$ cat src/rtl/mdu_pkg.sv
// rtl/mdu_pkg.sv - shared encodings and sizing helpers for the multiply/divide unit
package mdu_pkg;

  typedef enum logic [1:0] {
    MDU_MULT  = 2'b00,
    MDU_MULTU = 2'b01,
    MDU_DIV   = 2'b10,
    MDU_DIVU  = 2'b11
  } mdu_op_e;

  typedef enum logic [1:0] {
    IDLE = 2'b00,
    CALC = 2'b01,
    FIX  = 2'b10
  } mdu_state_e;

  localparam int MDU_WIDTH = 32;

  function automatic int mdu_cnt_width(input int width);
    return $clog2(width);
  endfunction

endpackage

$ cat src/rtl/mdu_step.sv
// rtl/mdu_step.sv - one combinational iteration: shift-add multiply or restoring divide
module mdu_step #(
  parameter int WIDTH = 32
) (
  input  logic               is_div,
  input  logic [2*WIDTH-1:0] acc,
  input  logic [WIDTH-1:0]   operand,
  output logic [2*WIDTH-1:0] acc_next
);

  logic [WIDTH:0] sum;
  logic [WIDTH:0] rem_sh;
  logic [WIDTH:0] diff;

  always_comb begin
    sum      = {1'b0, acc[2*WIDTH-1:WIDTH]} + {1'b0, operand};
    rem_sh   = acc[2*WIDTH-1:WIDTH-1];
    diff     = rem_sh - {1'b0, operand};
    acc_next = acc;
    if (is_div) begin
      // remainder < divisor keeps a non-negative difference below 2^WIDTH, so diff[WIDTH] is the borrow
      if (diff[WIDTH])
        acc_next = {rem_sh[WIDTH-1:0], acc[WIDTH-2:0], 1'b0};
      else
        acc_next = {diff[WIDTH-1:0], acc[WIDTH-2:0], 1'b1};
    end else begin
      if (acc[0])
        acc_next = {sum, acc[WIDTH-1:1]};
      else
        acc_next = {1'b0, acc[2*WIDTH-1:1]};
    end
  end

endmodule

$ cat src/rtl/mult_div_unit.sv
// rtl/mult_div_unit.sv - iterative MULT/MULTU/DIV/DIVU unit with architectural HI/LO
module mult_div_unit
  import mdu_pkg::*;
#(
  parameter int WIDTH = MDU_WIDTH
) (
  input  logic             clk,
  input  logic             rst,
  input  logic             start,
  input  logic [1:0]       op,
  input  logic [WIDTH-1:0] operand_a,
  input  logic [WIDTH-1:0] operand_b,
  input  logic             hi_we,
  input  logic             lo_we,
  input  logic [WIDTH-1:0] wdata,
  output logic             busy,
  output logic             done,
  output logic [WIDTH-1:0] hi,
  output logic [WIDTH-1:0] lo
);

  localparam int CNT_W = mdu_cnt_width(WIDTH);

  mdu_state_e         state;
  logic [CNT_W-1:0]   cnt;
  logic [2*WIDTH-1:0] acc;
  logic [2*WIDTH-1:0] acc_next;
  logic [WIDTH-1:0]   mag_b_q;
  logic [WIDTH-1:0]   raw_a_q;
  logic               is_div_q;
  logic               neg_res_q;
  logic               neg_rem_q;
  logic               div_zero_q;

  logic               sgn_op;
  logic [WIDTH-1:0]   mag_a_in;
  logic [WIDTH-1:0]   mag_b_in;
  logic [2*WIDTH-1:0] prod_fix;
  logic [WIDTH-1:0]   quo_fix;
  logic [WIDTH-1:0]   rem_fix;

  always_comb begin
    sgn_op   = (op == MDU_MULT) || (op == MDU_DIV);
    mag_a_in = (sgn_op && operand_a[WIDTH-1]) ? -operand_a : operand_a;
    mag_b_in = (sgn_op && operand_b[WIDTH-1]) ? -operand_b : operand_b;
    prod_fix = neg_res_q ? -acc : acc;
    quo_fix  = neg_res_q ? -acc[WIDTH-1:0] : acc[WIDTH-1:0];
    rem_fix  = neg_rem_q ? -acc[2*WIDTH-1:WIDTH] : acc[2*WIDTH-1:WIDTH];
  end

  mdu_step #(.WIDTH(WIDTH)) u_step (
    .is_div   (is_div_q),
    .acc      (acc),
    .operand  (mag_b_q),
    .acc_next (acc_next)
  );

  always_ff @(posedge clk) begin
    if (rst) begin
      state      <= IDLE;
      busy       <= 1'b0;
      done       <= 1'b0;
      hi         <= '0;
      lo         <= '0;
      cnt        <= '0;
      acc        <= '0;
      mag_b_q    <= '0;
      raw_a_q    <= '0;
      is_div_q   <= 1'b0;
      neg_res_q  <= 1'b0;
      neg_rem_q  <= 1'b0;
      div_zero_q <= 1'b0;
    end else begin
      done <= 1'b0;
      case (state)
        IDLE: begin
          if (hi_we) hi <= wdata;
          if (lo_we) lo <= wdata;
          if (start) begin
            acc        <= {{WIDTH{1'b0}}, mag_a_in};
            mag_b_q    <= mag_b_in;
            raw_a_q    <= operand_a;
            is_div_q   <= op[1];
            neg_res_q  <= sgn_op && (operand_a[WIDTH-1] ^ operand_b[WIDTH-1]);
            neg_rem_q  <= (op == MDU_DIV) && operand_a[WIDTH-1];
            div_zero_q <= (operand_b == '0);
            cnt        <= CNT_W'(WIDTH - 1);
            state      <= CALC;
            busy       <= 1'b1;
          end
        end
        CALC: begin
          acc <= acc_next;
          if (cnt == '0) state <= FIX;
          else cnt <= cnt - CNT_W'(1);
        end
        FIX: begin
          if (!is_div_q) begin
            {hi, lo} <= prod_fix;
          end else if (div_zero_q) begin
            // divide by zero: fixed pattern, dividend passed through raw
            lo <= '1;
            hi <= raw_a_q;
          end else begin
            lo <= quo_fix;
            hi <= rem_fix;
          end
          done  <= 1'b1;
          busy  <= 1'b0;
          state <= IDLE;
        end
        default: begin
          state <= IDLE;
          busy  <= 1'b0;
        end
      endcase
    end
  end

endmodule

$ cat config.mk
export PLATFORM = asap7
export DESIGN_NAME = mult_div_unit
export DESIGN_NICKNAME = d
export VERILOG_FILES = /design/src/rtl/mdu_pkg.sv /design/src/rtl/mdu_step.sv /design/src/rtl/mult_div_unit.sv
export SDC_FILE = /design/constraint.sdc
export NUM_CORES = 1
export LEC_CHECK = 0
export ABC_CLOCK_PERIOD_IN_PS = 650
export BUFFER_PORTS_ARGS = -buffer_cell BUFx2_ASAP7_75t_R
export CORE_MARGIN = 1
export CORE_UTILIZATION = 40
export CORNER = BC
export CTS_CLUSTER_SIZE = 16
export DETAILED_ROUTE_END_ITERATION = 10
export GPL_TIMING_DRIVEN = 0
export PLACE_DENSITY = 0.56
export SETUP_SLACK_MARGIN = 5.0
export SLEW_MARGIN = 20
export SYNTH_ARGS = -nofsm -noshare
export SYNTH_HDL_FRONTEND = slang
export SYNTH_HIERARCHICAL = 1
export SYNTH_MINIMUM_KEEP_SIZE = 0
export SYNTH_SLANG_ARGS = --single-unit
$ cat constraint.sdc
# times in ps, capacitances in fF
create_clock -name clk -period 650 [get_ports clk]
set_input_delay 130 -clock clk [delete_from_list [all_inputs] [get_ports clk]]
set_output_delay 130 -clock clk [all_outputs]
set_load 1 [all_outputs]
$ cat asap7_excerpts/config.mk
# From asap7/config.mk (excerpt)
# The design's config.mk overrides what is set with ?=.
export DONT_USE_CELLS          = *x1p*_ASAP7* *xp*_ASAP7*
export DONT_USE_CELLS          += SDF* ICG*
export PLACE_DENSITY ?= 0.60
export MIN_ROUTING_LAYER       ?= M2
export MIN_CLK_ROUTING_LAYER   ?= M4
export MAX_ROUTING_LAYER       ?= M7
$ cat asap7_excerpts/tech.lef
# From asap7/lef/asap7_tech_1x_201209.lef (excerpt)
LAYER M1
  TYPE ROUTING ;
  DIRECTION VERTICAL ;
  PITCH 0.036 ;
  WIDTH 0.018 ;
END M1
LAYER M2
  TYPE ROUTING ;
  DIRECTION HORIZONTAL ;
  WIDTH 0.018 ;
  PITCH 0.045 0.036 ;
END M2
LAYER M3
  TYPE ROUTING ;
  DIRECTION VERTICAL ;
  PITCH 0.036 ;
  WIDTH 0.018 ;
END M3
LAYER M4
  TYPE ROUTING ;
  DIRECTION HORIZONTAL ;
  PITCH 0.048 ;
  WIDTH 0.024 ;
END M4
LAYER M5
  TYPE ROUTING ;
  DIRECTION VERTICAL ;
  PITCH 0.048 ;
  WIDTH 0.024 ;
END M5
LAYER M6
  TYPE ROUTING ;
  DIRECTION HORIZONTAL ;
  PITCH 0.064 ;
  WIDTH 0.032 ;
END M6
LAYER M7
  TYPE ROUTING ;
  DIRECTION VERTICAL ;
  PITCH 0.064 ;
  WIDTH 0.032 ;
  TYPE ROUTING ;
  DIRECTION VERTICAL ;
END M7
# From asap7/lef/asap7sc7p5t_28_R_1x_220121a.lef (excerpt)
SITE asap7sc7p5t
  CLASS CORE ;
  SIZE 0.054 BY 0.270 ;
END asap7sc7p5t
$ cat asap7_excerpts/setRC.tcl
# From asap7/setRC.tcl (excerpt)
# kohm/um and fF/um, for estimates until the routed wires are extracted.
set_layer_rc -layer M2 -resistance 4.62311E-02 -capacitance 1.84542E-01
set_layer_rc -layer M3 -resistance 3.63251E-02 -capacitance 1.53955E-01
set_layer_rc -layer M4 -resistance 2.03083E-02 -capacitance 1.89434E-01
set_layer_rc -layer M5 -resistance 1.93005E-02 -capacitance 1.71593E-01
set_layer_rc -layer M6 -resistance 1.18619E-02 -capacitance 1.76146E-01
set_layer_rc -layer M7 -resistance 1.25311E-02 -capacitance 1.47030E-01
set_wire_rc -signal -resistance 3.23151E-02 -capacitance 1.73323E-01
set_wire_rc -clock -resistance 5.13971E-02 -capacitance 1.44549E-01
$ cat asap7_excerpts/cells.lib
/* Excerpt of the cell library that the flow read, with its values unchanged. Cells: for some kinds
   of gate, the type with the most instances after synthesis of the first run. Some cells of the
   worst setup path after layout of the first run are included. Some of that path's arcs have their
   delay table, with only the index points near the path's slews and loads. Of an arc's conditions,
   only those that set its delay on the path are kept. All files have the units and conditions of
   the first. Everything else is left out. */
/* asap7/lib/NLDM/asap7sc7p5t_AO_RVT_FF_nldm_211120.lib.gz */
library (asap7sc7p5t_AO_RVT_FF_nldm_211120) {
  delay_model : table_lookup;
  capacitive_load_unit (1,ff);
  leakage_power_unit : "1pW";
  time_unit : "1ps";
  voltage_unit : "1V";
  nom_temperature : 0;
  nom_voltage : 0.77;
  operating_conditions (PVT_0P77V_0C) {
    process : 1;
    temperature : 0;
    voltage : 0.77;
  }
  lu_table_template (delay_template_7x7_x1) {
    variable_1 : input_net_transition;
    variable_2 : total_output_net_capacitance;
  }
  cell (AO211x2_ASAP7_75t_R) {
    area : 0.23328;
    pin (Y) {
      direction : output;
      function : "(A1 * A2) + (B) + (C)";
      timing () {
        related_pin : "A2";
        timing_sense : positive_unate;
        timing_type : combinational;
        cell_fall (delay_template_7x7_x1) {
          index_1 ("5, 10, 20");
          index_2 ("1.44, 2.88");
          values ( \
            "17.1836, 19.6732", \
            "18.2362, 20.7187", \
            "19.9578, 22.4503" \
          );
        }
      }
    }
    pin (A1) {
      direction : input;
      capacitance : 0.99904;
      rise_capacitance : 0.983469;
      fall_capacitance : 0.99904;
    }
    pin (A2) {
      direction : input;
      capacitance : 0.946684;
      rise_capacitance : 0.937693;
      fall_capacitance : 0.946684;
    }
    pin (B) {
      direction : input;
      capacitance : 0.903784;
      rise_capacitance : 0.888468;
      fall_capacitance : 0.903784;
    }
    pin (C) {
      direction : input;
      capacitance : 0.944065;
      rise_capacitance : 0.944065;
      fall_capacitance : 0.942056;
    }
  }
  cell (AO21x1_ASAP7_75t_R) {
    area : 0.08748;
    leakage_power () {
      value : 82.0151;
    }
    pin (Y) {
      direction : output;
      function : "(A1 * A2) + (B)";
    }
    pin (A1) {
      direction : input;
      capacitance : 0.620008;
      rise_capacitance : 0.620008;
      fall_capacitance : 0.611597;
    }
    pin (A2) {
      direction : input;
      capacitance : 0.634173;
      rise_capacitance : 0.634173;
      fall_capacitance : 0.634001;
    }
    pin (B) {
      direction : input;
      capacitance : 0.634463;
      rise_capacitance : 0.626818;
      fall_capacitance : 0.634463;
    }
  }
}
/* asap7/lib/NLDM/asap7sc7p5t_INVBUF_RVT_FF_nldm_220122.lib.gz */
library (asap7sc7p5t_INVBUF_RVT_FF_nldm_211120) {
  cell (BUFx2_ASAP7_75t_R) {
    area : 0.0729;
    leakage_power () {
      value : 86.9786;
    }
    pin (Y) {
      direction : output;
      function : "A";
    }
    pin (A) {
      direction : input;
      capacitance : 0.577042;
      rise_capacitance : 0.577042;
      fall_capacitance : 0.576706;
    }
  }
  cell (INVx1_ASAP7_75t_R) {
    area : 0.04374;
    leakage_power () {
      value : 32.6162;
    }
    pin (Y) {
      direction : output;
      function : "!A";
    }
    pin (A) {
      direction : input;
      capacitance : 0.683716;
      rise_capacitance : 0.683678;
      fall_capacitance : 0.683716;
    }
  }
}
/* asap7/lib/NLDM/asap7sc7p5t_OA_RVT_FF_nldm_211120.lib.gz */
library (asap7sc7p5t_OA_RVT_FF_nldm_211120) {
  lu_table_template (delay_template_7x7_x1) {
    variable_1 : input_net_transition;
    variable_2 : total_output_net_capacitance;
  }
  cell (OA211x2_ASAP7_75t_R) {
    area : 0.11664;
    pin (Y) {
      direction : output;
      function : "(A1 * B * C) + (A2 * B * C)";
      timing () {
        related_pin : "A2";
        timing_sense : positive_unate;
        timing_type : combinational;
        cell_fall (delay_template_7x7_x1) {
          index_1 ("5, 10");
          index_2 ("2.88, 5.76, 11.52");
          values ( \
            "25.0591, 29.6048, 37.3094", \
            "26.3436, 30.8953, 38.6125" \
          );
        }
      }
    }
    pin (A1) {
      direction : input;
      capacitance : 0.541166;
      rise_capacitance : 0.536639;
      fall_capacitance : 0.541166;
    }
    pin (A2) {
      direction : input;
      capacitance : 0.570419;
      rise_capacitance : 0.570067;
      fall_capacitance : 0.570419;
    }
    pin (B) {
      direction : input;
      capacitance : 0.437017;
      rise_capacitance : 0.437017;
      fall_capacitance : 0.430291;
    }
    pin (C) {
      direction : input;
      capacitance : 0.447261;
      rise_capacitance : 0.447261;
      fall_capacitance : 0.439142;
    }
  }
}
/* asap7/lib/NLDM/asap7sc7p5t_SIMPLE_RVT_FF_nldm_211120.lib.gz */
library (asap7sc7p5t_SIMPLE_RVT_FF_nldm_250407) {
  lu_table_template (delay_template_7x7) {
    variable_1 : input_net_transition;
    variable_2 : total_output_net_capacitance;
  }
  cell (AND2x2_ASAP7_75t_R) {
    area : 0.08748;
    pin (Y) {
      direction : output;
      function : "(A * B)";
      timing () {
        related_pin : "B";
        timing_sense : positive_unate;
        timing_type : combinational;
        cell_fall (delay_template_7x7) {
          index_1 ("20, 40, 80");
          index_2 ("1.44, 2.88");
          values ( \
            "18.7696, 20.9977", \
            "23.5796, 25.9486", \
            "30.38, 32.9329" \
          );
        }
      }
    }
    pin (A) {
      direction : input;
      capacitance : 0.565527;
      rise_capacitance : 0.565527;
      fall_capacitance : 0.554236;
    }
    pin (B) {
      direction : input;
      capacitance : 0.577011;
      rise_capacitance : 0.576139;
      fall_capacitance : 0.577011;
    }
  }
  cell (FAx1_ASAP7_75t_R) {
    area : 0.20412;
    pin (CON) {
      direction : output;
      function : "(!A * !B) + (!A * !CI) + (!B * !CI)";
      timing () {
        related_pin : "CI";
        timing_sense : negative_unate;
        timing_type : combinational;
        when : "(!A * B)";
        cell_rise (delay_template_7x7) {
          index_1 ("5, 10, 20");
          index_2 ("1.44, 2.88");
          values ( \
            "17.357, 24.9282", \
            "18.8075, 26.4331", \
            "21.8717, 29.5052" \
          );
        }
      }
    }
    pin (SN) {
      direction : output;
      function : "(A * B * !CI) + (A * !B * CI) + (!A * B * CI) + (!A * !B * !CI)";
    }
    pin (A) {
      direction : input;
      capacitance : 2.04328;
      rise_capacitance : 2.04328;
      fall_capacitance : 2.0414;
    }
    pin (B) {
      direction : input;
      capacitance : 2.24198;
      rise_capacitance : 2.23871;
      fall_capacitance : 2.24198;
    }
    pin (CI) {
      direction : input;
      capacitance : 1.65129;
      rise_capacitance : 1.64904;
      fall_capacitance : 1.65129;
    }
  }
  cell (XNOR2x1_ASAP7_75t_R) {
    area : 0.17496;
    pin (Y) {
      direction : output;
      function : "(A * B) + (!A * !B)";
      timing () {
        related_pin : "B";
        timing_sense : positive_unate;
        timing_type : combinational;
        when : "A";
        cell_rise (delay_template_7x7) {
          index_1 ("10, 20, 40");
          index_2 ("0.72, 1.44, 2.88");
          values ( \
            "15.2475, 16.6891, 19.1478", \
            "16.9695, 18.4264, 20.9045", \
            "19.5197, 21.0044, 23.5344" \
          );
        }
      }
    }
    pin (A) {
      direction : input;
      capacitance : 1.68122;
      rise_capacitance : 1.63658;
      fall_capacitance : 1.68122;
    }
    pin (B) {
      direction : input;
      capacitance : 1.69924;
      rise_capacitance : 1.68495;
      fall_capacitance : 1.69924;
    }
  }
}
/* asap7/lib/NLDM/asap7sc7p5t_SEQ_RVT_FF_nldm_220123.lib */
library (asap7sc7p5t_SEQ_RVT_FF_nldm_220123) {
  lu_table_template (delay_template_7x7) {
    variable_1 : input_net_transition;
    variable_2 : total_output_net_capacitance;
  }
  cell (DFFHQNx1_ASAP7_75t_R) {
    area : 0.2916;
    leakage_power () {
      value : 150.698;
    }
    pin (QN) {
      direction : output;
      function : "IQN";
      timing () {
        related_pin : "CLK";
        timing_sense : non_unate;
        timing_type : rising_edge;
        cell_fall (delay_template_7x7) {
          index_1 ("5, 10, 20");
          index_2 ("2.88, 5.76, 11.52, 23.04");
          values ( \
            "41.5655, 50.4255, 65.2031, 92.4605", \
            "43.095, 51.954, 66.7169, 93.9906", \
            "45.8049, 54.6668, 69.46, 96.7046" \
          );
        }
      }
    }
    pin (CLK) {
      direction : input;
      capacitance : 0.52201;
      rise_capacitance : 0.517449;
      fall_capacitance : 0.52201;
    }
    pin (D) {
      direction : input;
      capacitance : 0.62135;
      rise_capacitance : 0.62135;
      fall_capacitance : 0.619256;
    }
    ff (IQN,IQNN) {
      clocked_on : "CLK";
      next_state : "!D";
    }
  }
}
Yosys cells after proc, flatten, opt, wreduce, memory -nomap -nowiden:

Index checks and enable logic that the tools add are counted.

* add/subtract/negate cells: 8
* $mul: 0
* divide/modulo/power cells: 0
* $lt $le $gt $ge: 0
* equal/unequal tests: 8
* shift operators: 0
* mux-type cells: 27
* bitwise logic cells: 2
* reductions and logical operators: 18

Operators with widths (number)
* 32-bit 2-to-1 mux: 10
* 64-bit 2-to-1 mux: 5
* 32-bit negation: 4
* 32-bit case mux with 2 select lines: 2
* 64-bit case mux with 2 select lines: 1
* 64-bit negation: 1
* 32-bit by 32-bit adder with 33-bit output: 1
* 33-bit by 32-bit subtractor with 33-bit output: 1
* 32-bit logical NOT: 1
* 2-bit AND reduction: 6
* 5-bit 2-to-1 mux: 2
* 2-bit inequality test, second input constant: 5
* 5-bit case mux with 2 select lines: 1
* 5-bit logical NOT: 1
* 5-bit by 1-bit subtractor with 5-bit output, second input constant: 1
* 2-bit equality test, second input constant: 2
* 1-bit logical AND: 4
* 2-bit logical NOT: 2
* 2-bit 2-to-1 mux: 2
* 2-bit case mux with 2 select lines: 1
* 2-bit nonzero test: 2
* 3-bit AND reduction: 1
* 2-bit by 1-bit equality test with 1-bit output, second input constant: 1
* 1-bit 2-to-1 mux: 2
* 4 further kinds: 4

* register bits after elaboration: 205
* bits in latches: 0
* memory bits (writable): 0
* bits in read-only memories: 0
* input port bits: 103
* output and inout bits: 66
* word-level logic and storage cells: 76
* memories: 0

Depth between registers and ports, before layout:

Gate-level depths: netlist of the first run.

* depth after elaboration: 6
* gate-level depth with buffers: 17

By module:

Netlist of the first run, hierarchy kept.

By module, submodules not included
* mult_div_unit: instances 1, cells an instance 1688, area an instance 206.759 um2
* mdu_step: instances 1, cells an instance 983, area an instance 107.528 um2

Worst setup path after synthesis of the first run:

OpenSTA, ideal clock, no wires.

* path kind: register -> register
* start point: register acc[31]
* end point: register acc[52]
* library setup time: 15.4 ps
* arrival time: 353.9 ps
* required time: 634.6 ps
* setup slack: 280.7 ps
* stages on the path, launching flop included: 17
* buffers on the path: 1
* cell sequence: DFFHQNx1 INVx1 INVx1 AND2x2 FAx1 INVx1 MAJx2 AO211x2 OA211x2 OAI21x1 AOI21x1 AOI21x1 BUFx6f AO221x1 XNOR2x1 AO21x2 AO32x1

* cells in the longest elaborated chain, start to end: 4

RTL lines
* start, declared: line mult_div_unit.sv:26 `logic [2*WIDTH-1:0] acc;`
* start signal, assigned: line mult_div_unit.sv:80 `acc <= {{WIDTH{1'b0}}, mag_a_in};`
* start signal, assigned: line mult_div_unit.sv:93 `acc <= acc_next;`
* 33-bit by 32-bit subtractor with 33-bit output: line mdu_step.sv:18 `diff = rem_sh - {1'b0, operand};`
* 64-bit 2-to-1 mux: line mdu_step.sv:22 `if (diff[WIDTH])`
* 64-bit 2-to-1 mux: line mdu_step.sv:20 `if (is_div) begin`
* net acc_next[52]: line mult_div_unit.sv:27 `logic [2*WIDTH-1:0] acc_next;`
* 64-bit case mux with 2 select lines: line mult_div_unit.sv:75 `case (state)`

The timed path passes the listed nets, and every way through them passes these cells.
A chain may end at the register's enable or synchronous reset.

Worst setup path in the final report of the first run:

Ends and elaborated chain as after synthesis.

Cells and area after synthesis of the first run, for the excerpt's cell types:

Cells by type
* INVx1: number 266, area 11.635 um2
* AO21x1: number 238, area 20.820 um2
* DFFHQNx1: number 205, area 59.778 um2
* BUFx2: number 204, area 14.872 um2
* AND2x2: number 194, area 16.971 um2
* OA211x2: number 138, area 16.096 um2
* XNOR2x1: number 16, area 2.799 um2
* AO211x2: number 7, area 1.633 um2
* FAx1: number 2, area 0.408 um2
* types not in the excerpt (46): number 1401, area 169.274 um2
* all cells: number 2671, area 314.286 um2

Slew, load and delay along the final worst setup path of the first run:

With extracted wires. A load is pins plus wire; the timer also models wire resistance, so a delay can differ from the table's value at that load.

* path kind: register -> register
* clock arrival at the launching flip-flop: 63.4 ps

Arcs
* DFFHQNx1: arc CLK -> QN, transitions rise -> fall, input wire delay 0.0 ps, input transition 10.5 ps, fanout 7, load 6.32 fF, cell delay 53.3 ps, output arrival 116.8 ps
* INVx1: arc A -> Y, transitions fall -> rise, input wire delay 0.7 ps, input transition 42.2 ps, fanout 3, load 4.72 fF, cell delay 27.5 ps, output arrival 145.0 ps
* INVx1: arc A -> Y, transitions rise -> fall, input wire delay 0.9 ps, input transition 38.5 ps, fanout 4, load 3.60 fF, cell delay 20.3 ps, output arrival 166.1 ps
* AND2x2: arc B -> Y, transitions fall -> fall, input wire delay 0.5 ps, input transition 27.0 ps, fanout 1, load 1.72 fF, cell delay 20.9 ps, output arrival 187.5 ps
* FAx1: arc CI -> CON, transitions fall -> rise, input wire delay 0.1 ps, input transition 8.7 ps, fanout 2, load 1.97 fF, cell delay 21.1 ps, output arrival 208.7 ps
* INVx1: arc A -> Y, transitions rise -> fall, input wire delay 0.2 ps, input transition 43.6 ps, fanout 1, load 1.15 fF, cell delay 11.8 ps, output arrival 220.7 ps
* MAJx2: arc C -> Y, transitions fall -> fall, input wire delay 0.1 ps, input transition 14.9 ps, fanout 2, load 2.66 fF, cell delay 24.1 ps, output arrival 244.8 ps
* AO211x2: arc A2 -> Y, transitions fall -> fall, input wire delay 0.3 ps, input transition 12.8 ps, fanout 2, load 1.95 fF, cell delay 19.5 ps, output arrival 264.6 ps
* OA211x2: arc A2 -> Y, transitions fall -> fall, input wire delay 0.3 ps, input transition 9.4 ps, fanout 4, load 5.40 fF, cell delay 29.5 ps, output arrival 294.4 ps
* OAI21x1: arc A2 -> Y, transitions fall -> rise, input wire delay 1.5 ps, input transition 22.7 ps, fanout 5, load 5.74 fF, cell delay 24.1 ps, output arrival 320.0 ps
* AOI21x1: arc A1 -> Y, transitions rise -> fall, input wire delay 1.8 ps, input transition 41.2 ps, fanout 5, load 5.05 fF, cell delay 24.9 ps, output arrival 346.7 ps
* AOI21x1: arc A2 -> Y, transitions fall -> rise, input wire delay 0.5 ps, input transition 34.2 ps, fanout 10, load 11.57 fF, cell delay 40.7 ps, output arrival 387.9 ps
* BUFx6f: arc A -> Y, transitions rise -> rise, input wire delay 2.1 ps, input transition 77.8 ps, fanout 10, load 13.52 fF, cell delay 26.7 ps, output arrival 416.7 ps
* AO221x1: arc C -> Y, transitions rise -> rise, input wire delay 6.2 ps, input transition 27.5 ps, fanout 1, load 1.76 fF, cell delay 22.5 ps, output arrival 445.4 ps
* XNOR2x1: arc B -> Y, transitions rise -> rise, input wire delay 0.1 ps, input transition 16.2 ps, fanout 1, load 2.09 fF, cell delay 18.7 ps, output arrival 464.2 ps
* AO21x2: arc A2 -> Y, transitions rise -> rise, input wire delay 0.7 ps, input transition 21.7 ps, fanout 1, load 0.56 fF, cell delay 18.0 ps, output arrival 482.8 ps
* AO32x1: arc B2 -> Y, transitions rise -> rise, input wire delay 0.0 ps, input transition 6.8 ps, fanout 1, load 0.69 fF, cell delay 16.9 ps, output arrival 499.7 ps

* arrival time: 499.8 ps
* required time: 704.5 ps
* setup slack: 204.7 ps

==> results of run 1 <==
[state kept, by name, indices dropped and copies added (netlist names)]
signal / count
acc: 64
hi: 32
lo: 32
mag_b_q: 32
raw_a_q: 32
cnt: 5
state: 2
busy: 1
div_zero_q: 1
done: 1
is_div_q: 1
neg_rem_q: 1
neg_res_q: 1
[routing by layer]
metal / GRT usage / up-vias / wire (µm)
M1: - / 9804 / -
M2: 0.344 / 15352 / 4350
M3: 0.277 / 2144 / 5060
M4: 0.0483 / 150 / 1400
M5: 0.0105 / 12 / 138
M6: 0.000962 / 0 / 13
M7: 0 / - / 0
[power groups by stage]
stage | Combinational (mW) | Clock, mW | Sequential (mW)
floorplan | 0.832 | 0 | 0.599
global placement | 0.994 | 0 | 0.614
detailed placement | 0.999 | 0 | 0.615
CTS | 1.00 | 0.409 | 0.602
global route | 1.04 | 0.423 | 0.605
finish | 1.01 | 0.407 | 0.602
[cells in the final DEF, fill, tap and decap left out, drive strengths merged, types with 6 or more instances in the layout]
cell type / count
XNOR2: 218
AO32: 51
AND2: 196
AOI221: 17
OR2: 52
AO21: 241
MAJ: 58
AND5: 33
NAND3: 6
AND3: 123
AOI21: 59
AND4: 88
OAI21: 40
OR4: 34
NOR2: 82
AO211: 7
OA22: 13
OA31: 21
XOR2: 55
NOR3: 6
OR3: 92
AOI211: 25
AO221: 56
INV: 266
OA21: 96
DFFHQN: 205
BUF: 414
OA211: 138
OR5: 7
NAND2: 120
AO31: 14
[worst max-delay path, delay by kind of cell, from the launching register on]
| kind | cells | cell delay (ps) |
|---|---|---|
| AO/OA/AOI/OAI | 8 | 196 |
| XOR/XNOR | 1 | 19 |
| flip-flops | 1 | 53 |
| AND/OR/NAND/NOR | 1 | 21 |
| buffers and inverters | 4 | 86 |
| adder cells (fa/ha/maj) | 2 | 45 |
[kinds of logic (layout without fill, tap and decap cells)]
family,Yosys count,in the layout,synth area share
compound gates,798,798,0.302
xor+xnor,273,273,0.140
fa+ha+maj,60,60,0.0255
buf+inv,496,680,0.0939
flops,205,205,0.190
simple gates,839,839,0.248
[worst min path at each step]
stage | from | end | slack (ps)
after floorplan | mag_b_q[12]$_SDFFE_PP0P_ | mag_b_q[12]$_SDFFE_PP0P_ | 42
after global placement | mag_b_q[12]$_SDFFE_PP0P_ | mag_b_q[12]$_SDFFE_PP0P_ | 43
after detailed placement | mag_b_q[12]$_SDFFE_PP0P_ | mag_b_q[12]$_SDFFE_PP0P_ | 43
after CTS | mag_b_q[12]$_SDFFE_PP0P_ | mag_b_q[12]$_SDFFE_PP0P_ | 44
after global routing | mag_b_q[12]$_SDFFE_PP0P_ | mag_b_q[12]$_SDFFE_PP0P_ | 45
final | mag_b_q[12]$_SDFFE_PP0P_ | mag_b_q[12]$_SDFFE_PP0P_ | 44
[metrics by stage]
step	hold slack, ps	power (mW)	utilization	worst slack [ps]	cell area, µm²
after detailed placement	43.5	1.61	0.429	212	334
after global routing	45.5	2.07	0.436	194	339
after global placement	43.2	1.61	0.429	216	334
final	43.8	2.02	0.436	205	339
after floorplan	41.8	1.43	-	281	314
after CTS	43.8	2.01	0.436	215	339
[layout make-up]
class / instances / area share
Buffer: 230 / 0.0527
Sequential cell: 205 / 0.176
Tap cell: 258 / 0.0222
Multi-Input combinational cell: 1970 / 0.663
Inverter: 266 / 0.0343
Clock buffer: 18 / 0.0155
Timing Repair Buffer: 166 / 0.0357
==> out/metrics.cfg, run 1 <==
[synth]
synth_common_cells = 266 x INVx1, 238 x AO21x1, 205 x DFFHQNx1
ys_ff_latch = 205
synth_area_leader_cell = DFFHQNx1
synthFlopType = DFFHQNx1
synthTopCellsByArea = DFFHQNx1 19%, XNOR2x2 10%, AO21x1 6.6%
syn_nets = 2776
async_flop_share = 0
avgSynthCellArea_um2 = 0.118
synth_cells = 2671
yosysWarnings = 33
synth_top_area_frac = 0.190
yosysUniqueCellTypes = 55
yosys.cell_count.top_type = INVx1
synthesis.area_um2 = 314
yosysSeqAreaShare = 0.190

[worst_setup_path]
crit_end = acc[52]$_SDFFE_PP0P_
cp_data_arrival_time_ps = 500
r2r_slack_ps = 205
crit_type = register to register
crit_slowest_cell = DFFHQNx1
crit_fanout = 10
crit_path_start = acc[31]$_SDFFE_PP0P_
setup.worst_path.end_class = register
path_cells = INVx1 > INVx1 > AND2x2 > FAx1 > INVx1 > MAJx2 > AO211x2 > OA211x2 > OAI21x1 > AOI21x1 > AOI21x1 > BUFx6f > AO221x1 > XNOR2x1 > AO21x2 > AO32x1
r2r-start = acc[31]$_SDFFE_PP0P_
path_common_cell = INVx1
r2r-end = acc[52]$_SDFFE_PP0P_
cp-start-kind = register
r2r_cells = 16
worstPathRequired_ps = 705
slowest_delay_ps = 53

[power_and_ir_drop]
p_leak_nw = 241
p_comb_frac = 0.500
vdd_ir_drop_max_mv = 2.84
p_seq_frac = 0.298
power_switching_mw = 0.749
p_per_area_nw_per_um2 = 5960
intPower_mw = 1.27
sw_frac_of_total = 0.371
p_clk_frac = 0.202

[worst_hold_path]
hp-class = register to register
min_path_cells = 2

[final_layout]
insertedDiodeCount = 0
regArea_um2 = 59.8
multi_input_area_um2 = 225
fin_cells = 3113
drive_above_1_share = 0.450
nNetsFinal = 2960
area_growth_pct = 7.91
num-fill-cells = 4247

[sta]
period_minus_slack_ps = 445
finalSetupTns_ps = 0
rsz0062_at_grt = no
tightest_slew_ps = 78.4
fmax_mhz = 2250
setup_viol = 0
timing_hold_violations_final = 0
period_share = 0.685
slew_viol_final = 0
final.setup_skew_ps = 5.55
slew_headroom = 0.755

[detailed_routing]
drtAntennaViolNets = 0
drc = 0
wl_per_cell_um = 3.52
dr.pass1.iters = 4
via_per_inst = 8.82
finalWirelength_mm = 11.0
vias = 27462
drt_iter0_drc = 658

[floorplan]
core-area_um2 = 778
rows = 103
boundaryPins = 169
die_w_um = 30.0
die_h_um = 30.0
dieArea_um2 = 902
start_util = 0.404

[clock_tree]
hold_buffers = 0
cts_made_buffers = 16
cts.sinks = 205
htreeDepth = 1
cts.repair.resized = 0
postCtsSetupBuffers = 0
cts_root_buf = BUFx8
cts.reportedPaths.clkPinSlew_ps = 13
clock_path_buffers = 3
insertion_delay_ps = 65
cts_tree = built

[run]
drv_cap = 0

[global_routing]
grt_max_degree = 17
grt_remaining_overflow = 0
grt_use_total = 0.140
grt_pass1_wl_mm = 15.2
grt_pass1_vias = 23116

[placed_design]
dp.cells = 3095
port_buffers = 166
post-dp-hpwl_mm = 9.07
gp_congestion = 0.662

[status]
status = completed

No activity file was read; power rests on OpenSTA's default activity.
==> run 2, diff against run 1 <==
- ABC_AREA: unset -> 1
- ABC_CLOCK_PERIOD_IN_PS: 650 -> 405
- PLACE_DENSITY: 0.56 -> 0.58
- clock period: 650 -> 405 ps (I/O delays scaled with it)
==> run 2 against run 1 <==
Against the previous run: sequential cell count unchanged; count of clock-buffer cells in the layout unchanged; hold slack lost 13 ps; register-to-register slack worse by 170 ps; final area increased by 8.1%; first-iteration DRC count fell by 33%; area after synthesis rose by 8.6%; critical endpoint is now acc[61]$_SDFFE_PP0P_; clock power rose by 57%.
==> out/metrics.cfg, run 2 <==
[worst_setup_path]
cp-start-kind = register
crit_type = register to register
r2r_cells = 17
r2r-end = acc[61]$_SDFFE_PP0P_
r2r_slack_ps = 38
r2r-start = acc[31]$_SDFFE_PP0P_
crit_fanout = 10
crit_end = acc[61]$_SDFFE_PP0P_
worstPathRequired_ps = 460
crit_path_start = acc[31]$_SDFFE_PP0P_
setup.worst_path.end_class = register
cp_data_arrival_time_ps = 422

[floorplan]
die_w_um = 31.2
rows = 107
start_util = 0.405
die_h_um = 31.2
dieArea_um2 = 974
core-area_um2 = 842
boundaryPins = 169

[clock_tree]
cts.sinks = 205
cts_made_buffers = 16
clock_path_buffers = 3
cts_root_buf = BUFx8
cts.reportedPaths.clkPinSlew_ps = 11
insertion_delay_ps = 72
hold_buffers = 0
postCtsSetupBuffers = 0
cts_tree = built
cts.repair.resized = 0
htreeDepth = 1

[synth]
synthTopCellsByArea = DFFHQNx1 18%, OAI21x1 11%, NAND2x1 10%
synth_cells = 3100
yosysUniqueCellTypes = 45
ys_ff_latch = 205
synthFlopType = DFFHQNx1
synth_top_area_frac = 0.175
synth_area_leader_cell = DFFHQNx1
yosysWarnings = 33
yosysSeqAreaShare = 0.175
avgSynthCellArea_um2 = 0.110
synth_common_cells = 404 x NAND2x1, 396 x INVx1, 319 x OAI21x1
syn_nets = 3205
synthesis.area_um2 = 341
async_flop_share = 0
yosys.cell_count.top_type = NAND2x1

[status]
status = completed

[final_layout]
insertedDiodeCount = 0
nNetsFinal = 3390
regArea_um2 = 59.8
final_cell_area_um2 = 367
drive_above_1_share = 0.292
area_growth_pct = 7.40
regMostFlops = acc
largest_register_ffs = 64
multi_input_area_um2 = 248
num-fill-cells = 4694
fin_cells = 3554
postLayoutCoreUtil = 0.435
final_common_cell = NAND2x1
layout_common_cells = 404 x NAND2x1, 396 x INVx1, 319 x OAI21x1

[detailed_routing]
drc = 0
drt_iter0_drc = 443
finalWirelength_mm = 10.5
vias = 27624
via_per_inst = 7.77
wl_per_cell_um = 2.96
dr.pass1.iters = 4
drtAntennaViolNets = 0

[placed_design]
post_dp_cell_area_um2 = 361
dp.cells = 3535
post-dp-hpwl_mm = 9.05
port_buffers = 167
gp_congestion = 0.653

[power_and_ir_drop]
intPower_mw = 1.97
vdd_ir_drop_max_mv = 3.69
p_leak_nw = 247
sw_frac_of_total = 0.441
p_comb_frac = 0.553
p_seq_frac = 0.266
power_switching_mw = 1.55
p_clk_frac = 0.181
p_per_area_nw_per_um2 = 9610

[sta]
period_share = 0.906
timing_hold_violations_final = 0
slew_viol_final = 0
final.setup_skew_ps = 10.7
slew_headroom = 0.736
period_minus_slack_ps = 367
setup_viol = 0
tightest_slew_ps = 84.6
fmax_mhz = 2730
rsz0062_at_grt = no
finalSetupTns_ps = 0
fin_hold_ws_ps = 31.2

[global_routing]
grt_use_total = 0.127
grt_pass1_wl_mm = 15.0
grt_remaining_overflow = 0
grt_pass1_vias = 23777
grt_max_degree = 17

[run]
drv_cap = 0

[worst_hold_path]
hp-class = primary input to register

## run 2: changes by cell type in the layout (fill, tap and decap cells not counted), moves of 77 or more
cell and delta:
INVx1 +130, OR3x1 -91, OAI21x1 +279, NOR2x1 +183, AND3x1 -77, OA211x2 -127
AOI21x1 +215, BUFx2 -81, AND4x1 -78, XOR2x2 +88, NAND2x1 +284, XNOR2x2 -140
## run 2: worst max-delay path: stages (launching register included)
cell      delay [ps]
DFFHQNx1          47
INVx1             31
INVx1             12
NAND2x1           13
INVx1             11
FAx1              22
INVx1             24
NOR2x1            13
OAI21x1           12
OAI21x1           22
AOI21x1           18
OAI21x1           19
NOR2x2            14
NOR2x2            18
BUFx12f           20
NOR2x2            13
OAI21x1           11
AO32x1            19
## run 2: metrics by stage
stage	total power, mW	setup slack [ps]
after CTS	3.51	48.7
after global placement	2.89	48.9
final	3.52	38.1
after detailed placement	2.89	49.1
after floorplan	2.59	96.3
after global routing	3.62	28.2
## run 2: worst min-delay path by stage
stage | slack [ps] | cells past startpoint | startpoint | endpoint
2_1_floorplan | 34 | 1 | raw_a_q[1]$_SDFFE_PP0P_ | raw_a_q[1]$_SDFFE_PP0P_
3_3_place_gp | 36 | 1 | raw_a_q[3]$_SDFFE_PP0P_ | raw_a_q[3]$_SDFFE_PP0P_
3_5_place_dp | 36 | 1 | raw_a_q[1]$_SDFFE_PP0P_ | raw_a_q[1]$_SDFFE_PP0P_
4_1_cts | 28 | 2 | operand_a[16] | raw_a_q[16]$_SDFFE_PP0P_
5_1_grt | 28 | 2 | operand_a[16] | raw_a_q[16]$_SDFFE_PP0P_
6_report | 31 | 2 | operand_a[16] | raw_a_q[16]$_SDFFE_PP0P_
## run 2: power groups by stage
stage / Combinational (mW) / Sequential, mW / Clock [mW]
after floorplan: 1.64 / 0.943 / 0
after global placement: 1.93 / 0.957 / 0
after detailed placement: 1.93 / 0.958 / 0
after CTS: 1.94 / 0.936 / 0.641
after global routing: 2.02 / 0.939 / 0.664
final: 1.95 / 0.937 / 0.638
## run 2: final cells by class
cell class                      count  area share
Buffer                            173      0.0414
Clock buffer                       18      0.0133
Clock inverter                      1     0.00103
Inverter                          415      0.0503
Multi-Input combinational cell   2307       0.676
Sequential cell                   205       0.163
Tap cell                          268      0.0213
Timing Repair Buffer              167      0.0332
## run 2: cell families after synthesis
kind of cell | share of synthesized area
AOI/OAI and AO/OA | 0.346
xor gates and xnor gates | 0.0989
adders and majority gates | 0.00389
buffers and inverters | 0.0985
DFF | 0.175
and+or+nand+nor | 0.277
## run 2: metal layers
metal / track usage / wire, µm
M5: 0.0107 / 141
M4: 0.0338 / 1130
M3: 0.237 / 4680
M7: 0 / 0
M6: 0 / 6
M2: 0.337 / 4580
==> run 3, diff against run 2 <==
- CTS_BUF_LIST: unset -> BUFx8_ASAP7_75t_R
==> run 3 against run 2 <==
Against the previous run: clock skew is 2.9 ps lower; non-clock buffer count unchanged; worst setup slack improved by 1.9 ps; core utilization is 0.17 points higher; routed wire length grew 0.14%; sequential cell count unchanged; largest cell class unchanged; highest routed layer unchanged.
==> out/metrics.cfg, run 3 (same netlist as run 2, synthesis figures left out) <==
[floorplan]
dieArea_um2 = 974
start_util = 0.405
boundaryPins = 169
core-area_um2 = 842
die_w_um = 31.2
die_h_um = 31.2
rows = 107

[global_routing]
grt_max_degree = 15
grt_remaining_overflow = 0
grt_pass1_vias = 23897
grt_use_total = 0.128
grt_pass1_wl_mm = 15.0

[final_layout]
largest_register_ffs = 64
regArea_um2 = 59.8
final_cell_area_um2 = 368
area_growth_pct = 7.82
regMostFlops = acc
layout_common_cells = 405 x INVx1, 404 x NAND2x1, 319 x OAI21x1
multi_input_area_um2 = 248
num-fill-cells = 4703
nNetsFinal = 3400
postLayoutCoreUtil = 0.437
insertedDiodeCount = 0
drive_above_1_share = 0.294
final_common_cell = INVx1

[detailed_routing]
drt_iter0_drc = 455
finalWirelength_mm = 10.6
wl_per_cell_um = 2.95
drc = 0
via_per_inst = 7.73
dr.pass1.iters = 4
drtAntennaViolNets = 0
wl_m4_mm = 1.16
vias = 27686
wl_m2_mm = 4.55
wl_m3_mm = 4.68

[sta]
period_minus_slack_ps = 365
slew_viol_final = 0
setup_ws_ps = 39.9
setup_viol = 0
rsz0062_at_grt = no
finalSetupTns_ps = 0
slew_headroom = 0.721
tightest_slew_ps = 89.3
fin_hold_ws_ps = 30.4
fmax_mhz = 2740
period_share = 0.901
timing_hold_violations_final = 0
final.setup_skew_ps = 7.78

[placed_design]
post-dp-hpwl_mm = 9.05
port_buffers = 167
place_ws_ps = 49.1
post_dp_cell_area_um2 = 361
gp_congestion = 0.653

[clock_tree]
cts_tree = built
cts.sinks = 205
clock_path_buffers = 3
hold_buffers = 0
cts.repair.resized = 0
htreeDepth = 1
cts_made_buffers = 26
insertion_delay_ps = 69
cts_root_buf = BUFx8
cts.reportedPaths.clkPinSlew_ps = 12
postCtsSetupBuffers = 0

[worst_setup_path]
worstPathRequired_ps = 461
cp_data_arrival_time_ps = 421
crit_fanout = 10
cp-start-kind = register
setup.worst_path.end_class = register
crit_type = register to register

[power_and_ir_drop]
p_per_area_nw_per_um2 = 9640
p_leak_nw = 247
vdd_ir_drop_max_mv = 3.96

[status]
status = completed

[worst_hold_path]
hp-class = primary input to register

[run]
drv_cap = 0

## run 3: cell types whose count changed in the layout (fill, tap and decap cells not counted)
cell | previous run | this run
BUFx8 | 3 | 31
BUFx4f | 7 | 6
CKINVDCx5p33 | 0 | 1
BUFx16f | 13 | 0
INVx4 | 0 | 1
INVx1 | 396 | 405
CKINVDCx6p67 | 0 | 1
CKINVDCx12 | 1 | 0
INVx2 | 17 | 18
INVx3 | 2 | 3
BUFx2 | 289 | 288
## run 3: area by class of cell
| type | instances | share of cell area |
|---|---|---|
| multi-input combinational | 2307 | 0.674 |
| sequential | 205 | 0.162 |
| inverter | 415 | 0.0501 |
| buffer | 173 | 0.0412 |
| timing repair buffer | 167 | 0.0331 |
| tap | 268 | 0.0212 |
| clock buffer | 31 | 0.0147 |
| clock inverter | 14 | 0.00349 |
## run 3: worst paths after layout
path | startpoint | endpoint | slack [ps] | depth (start not counted)
setup / recovery | acc[31]$_SDFFE_PP0P_ | acc[61]$_SDFFE_PP0P_ | 40 | 17
hold / removal | operand_b[29] | mag_b_q[29]$_SDFFE_PP0P_ | 30 | 3
setup reg to reg | acc[31]$_SDFFE_PP0P_ | acc[61]$_SDFFE_PP0P_ | 40 | 17
hold reg to reg | raw_a_q[1]$_SDFFE_PP0P_ | raw_a_q[1]$_SDFFE_PP0P_ | 37 | 1
## run 3: critical path, cell delays in order, from the launching register on
cell and delay, ps:
DFFHQNx1 47, INVx1 32, INVx1 12, NAND2x1 13, INVx1 10, FAx1 22, INVx1 23, NOR2x1 13
OAI21x1 11, OAI21x1 22, AOI21x1 18, OAI21x1 19, NOR2x2 14, NOR2x2 18, BUFx12f 20, NOR2x2 13
OAI21x1 11, AO32x1 19
## run 3: stage by stage
step,cells,total power [mW]
floorplan,3100,2.59
global placement,3535,2.89
detailed placement,3535,2.89
CTS,3580,3.54
global route,3580,3.65
finish,3580,3.55
## run 3: per-layer routing
metal | track usage | share of wire
M2 | 0.337 | 0.43
M3 | 0.238 | 0.44
M4 | 0.0336 | 0.11
M5 | 0.0113 | 0.014
M6 | 0.00166 | 0.0017
M7 | 0 | 0
## run 3: where the power goes
group | total (mW) | internal [mW] | switching, mW
Sequential | 0.937 | 0.871 | 0.0660
Combinational | 1.95 | 0.758 | 1.19
Clock | 0.663 | 0.357 | 0.306
Total | 3.55 | 1.99 | 1.56
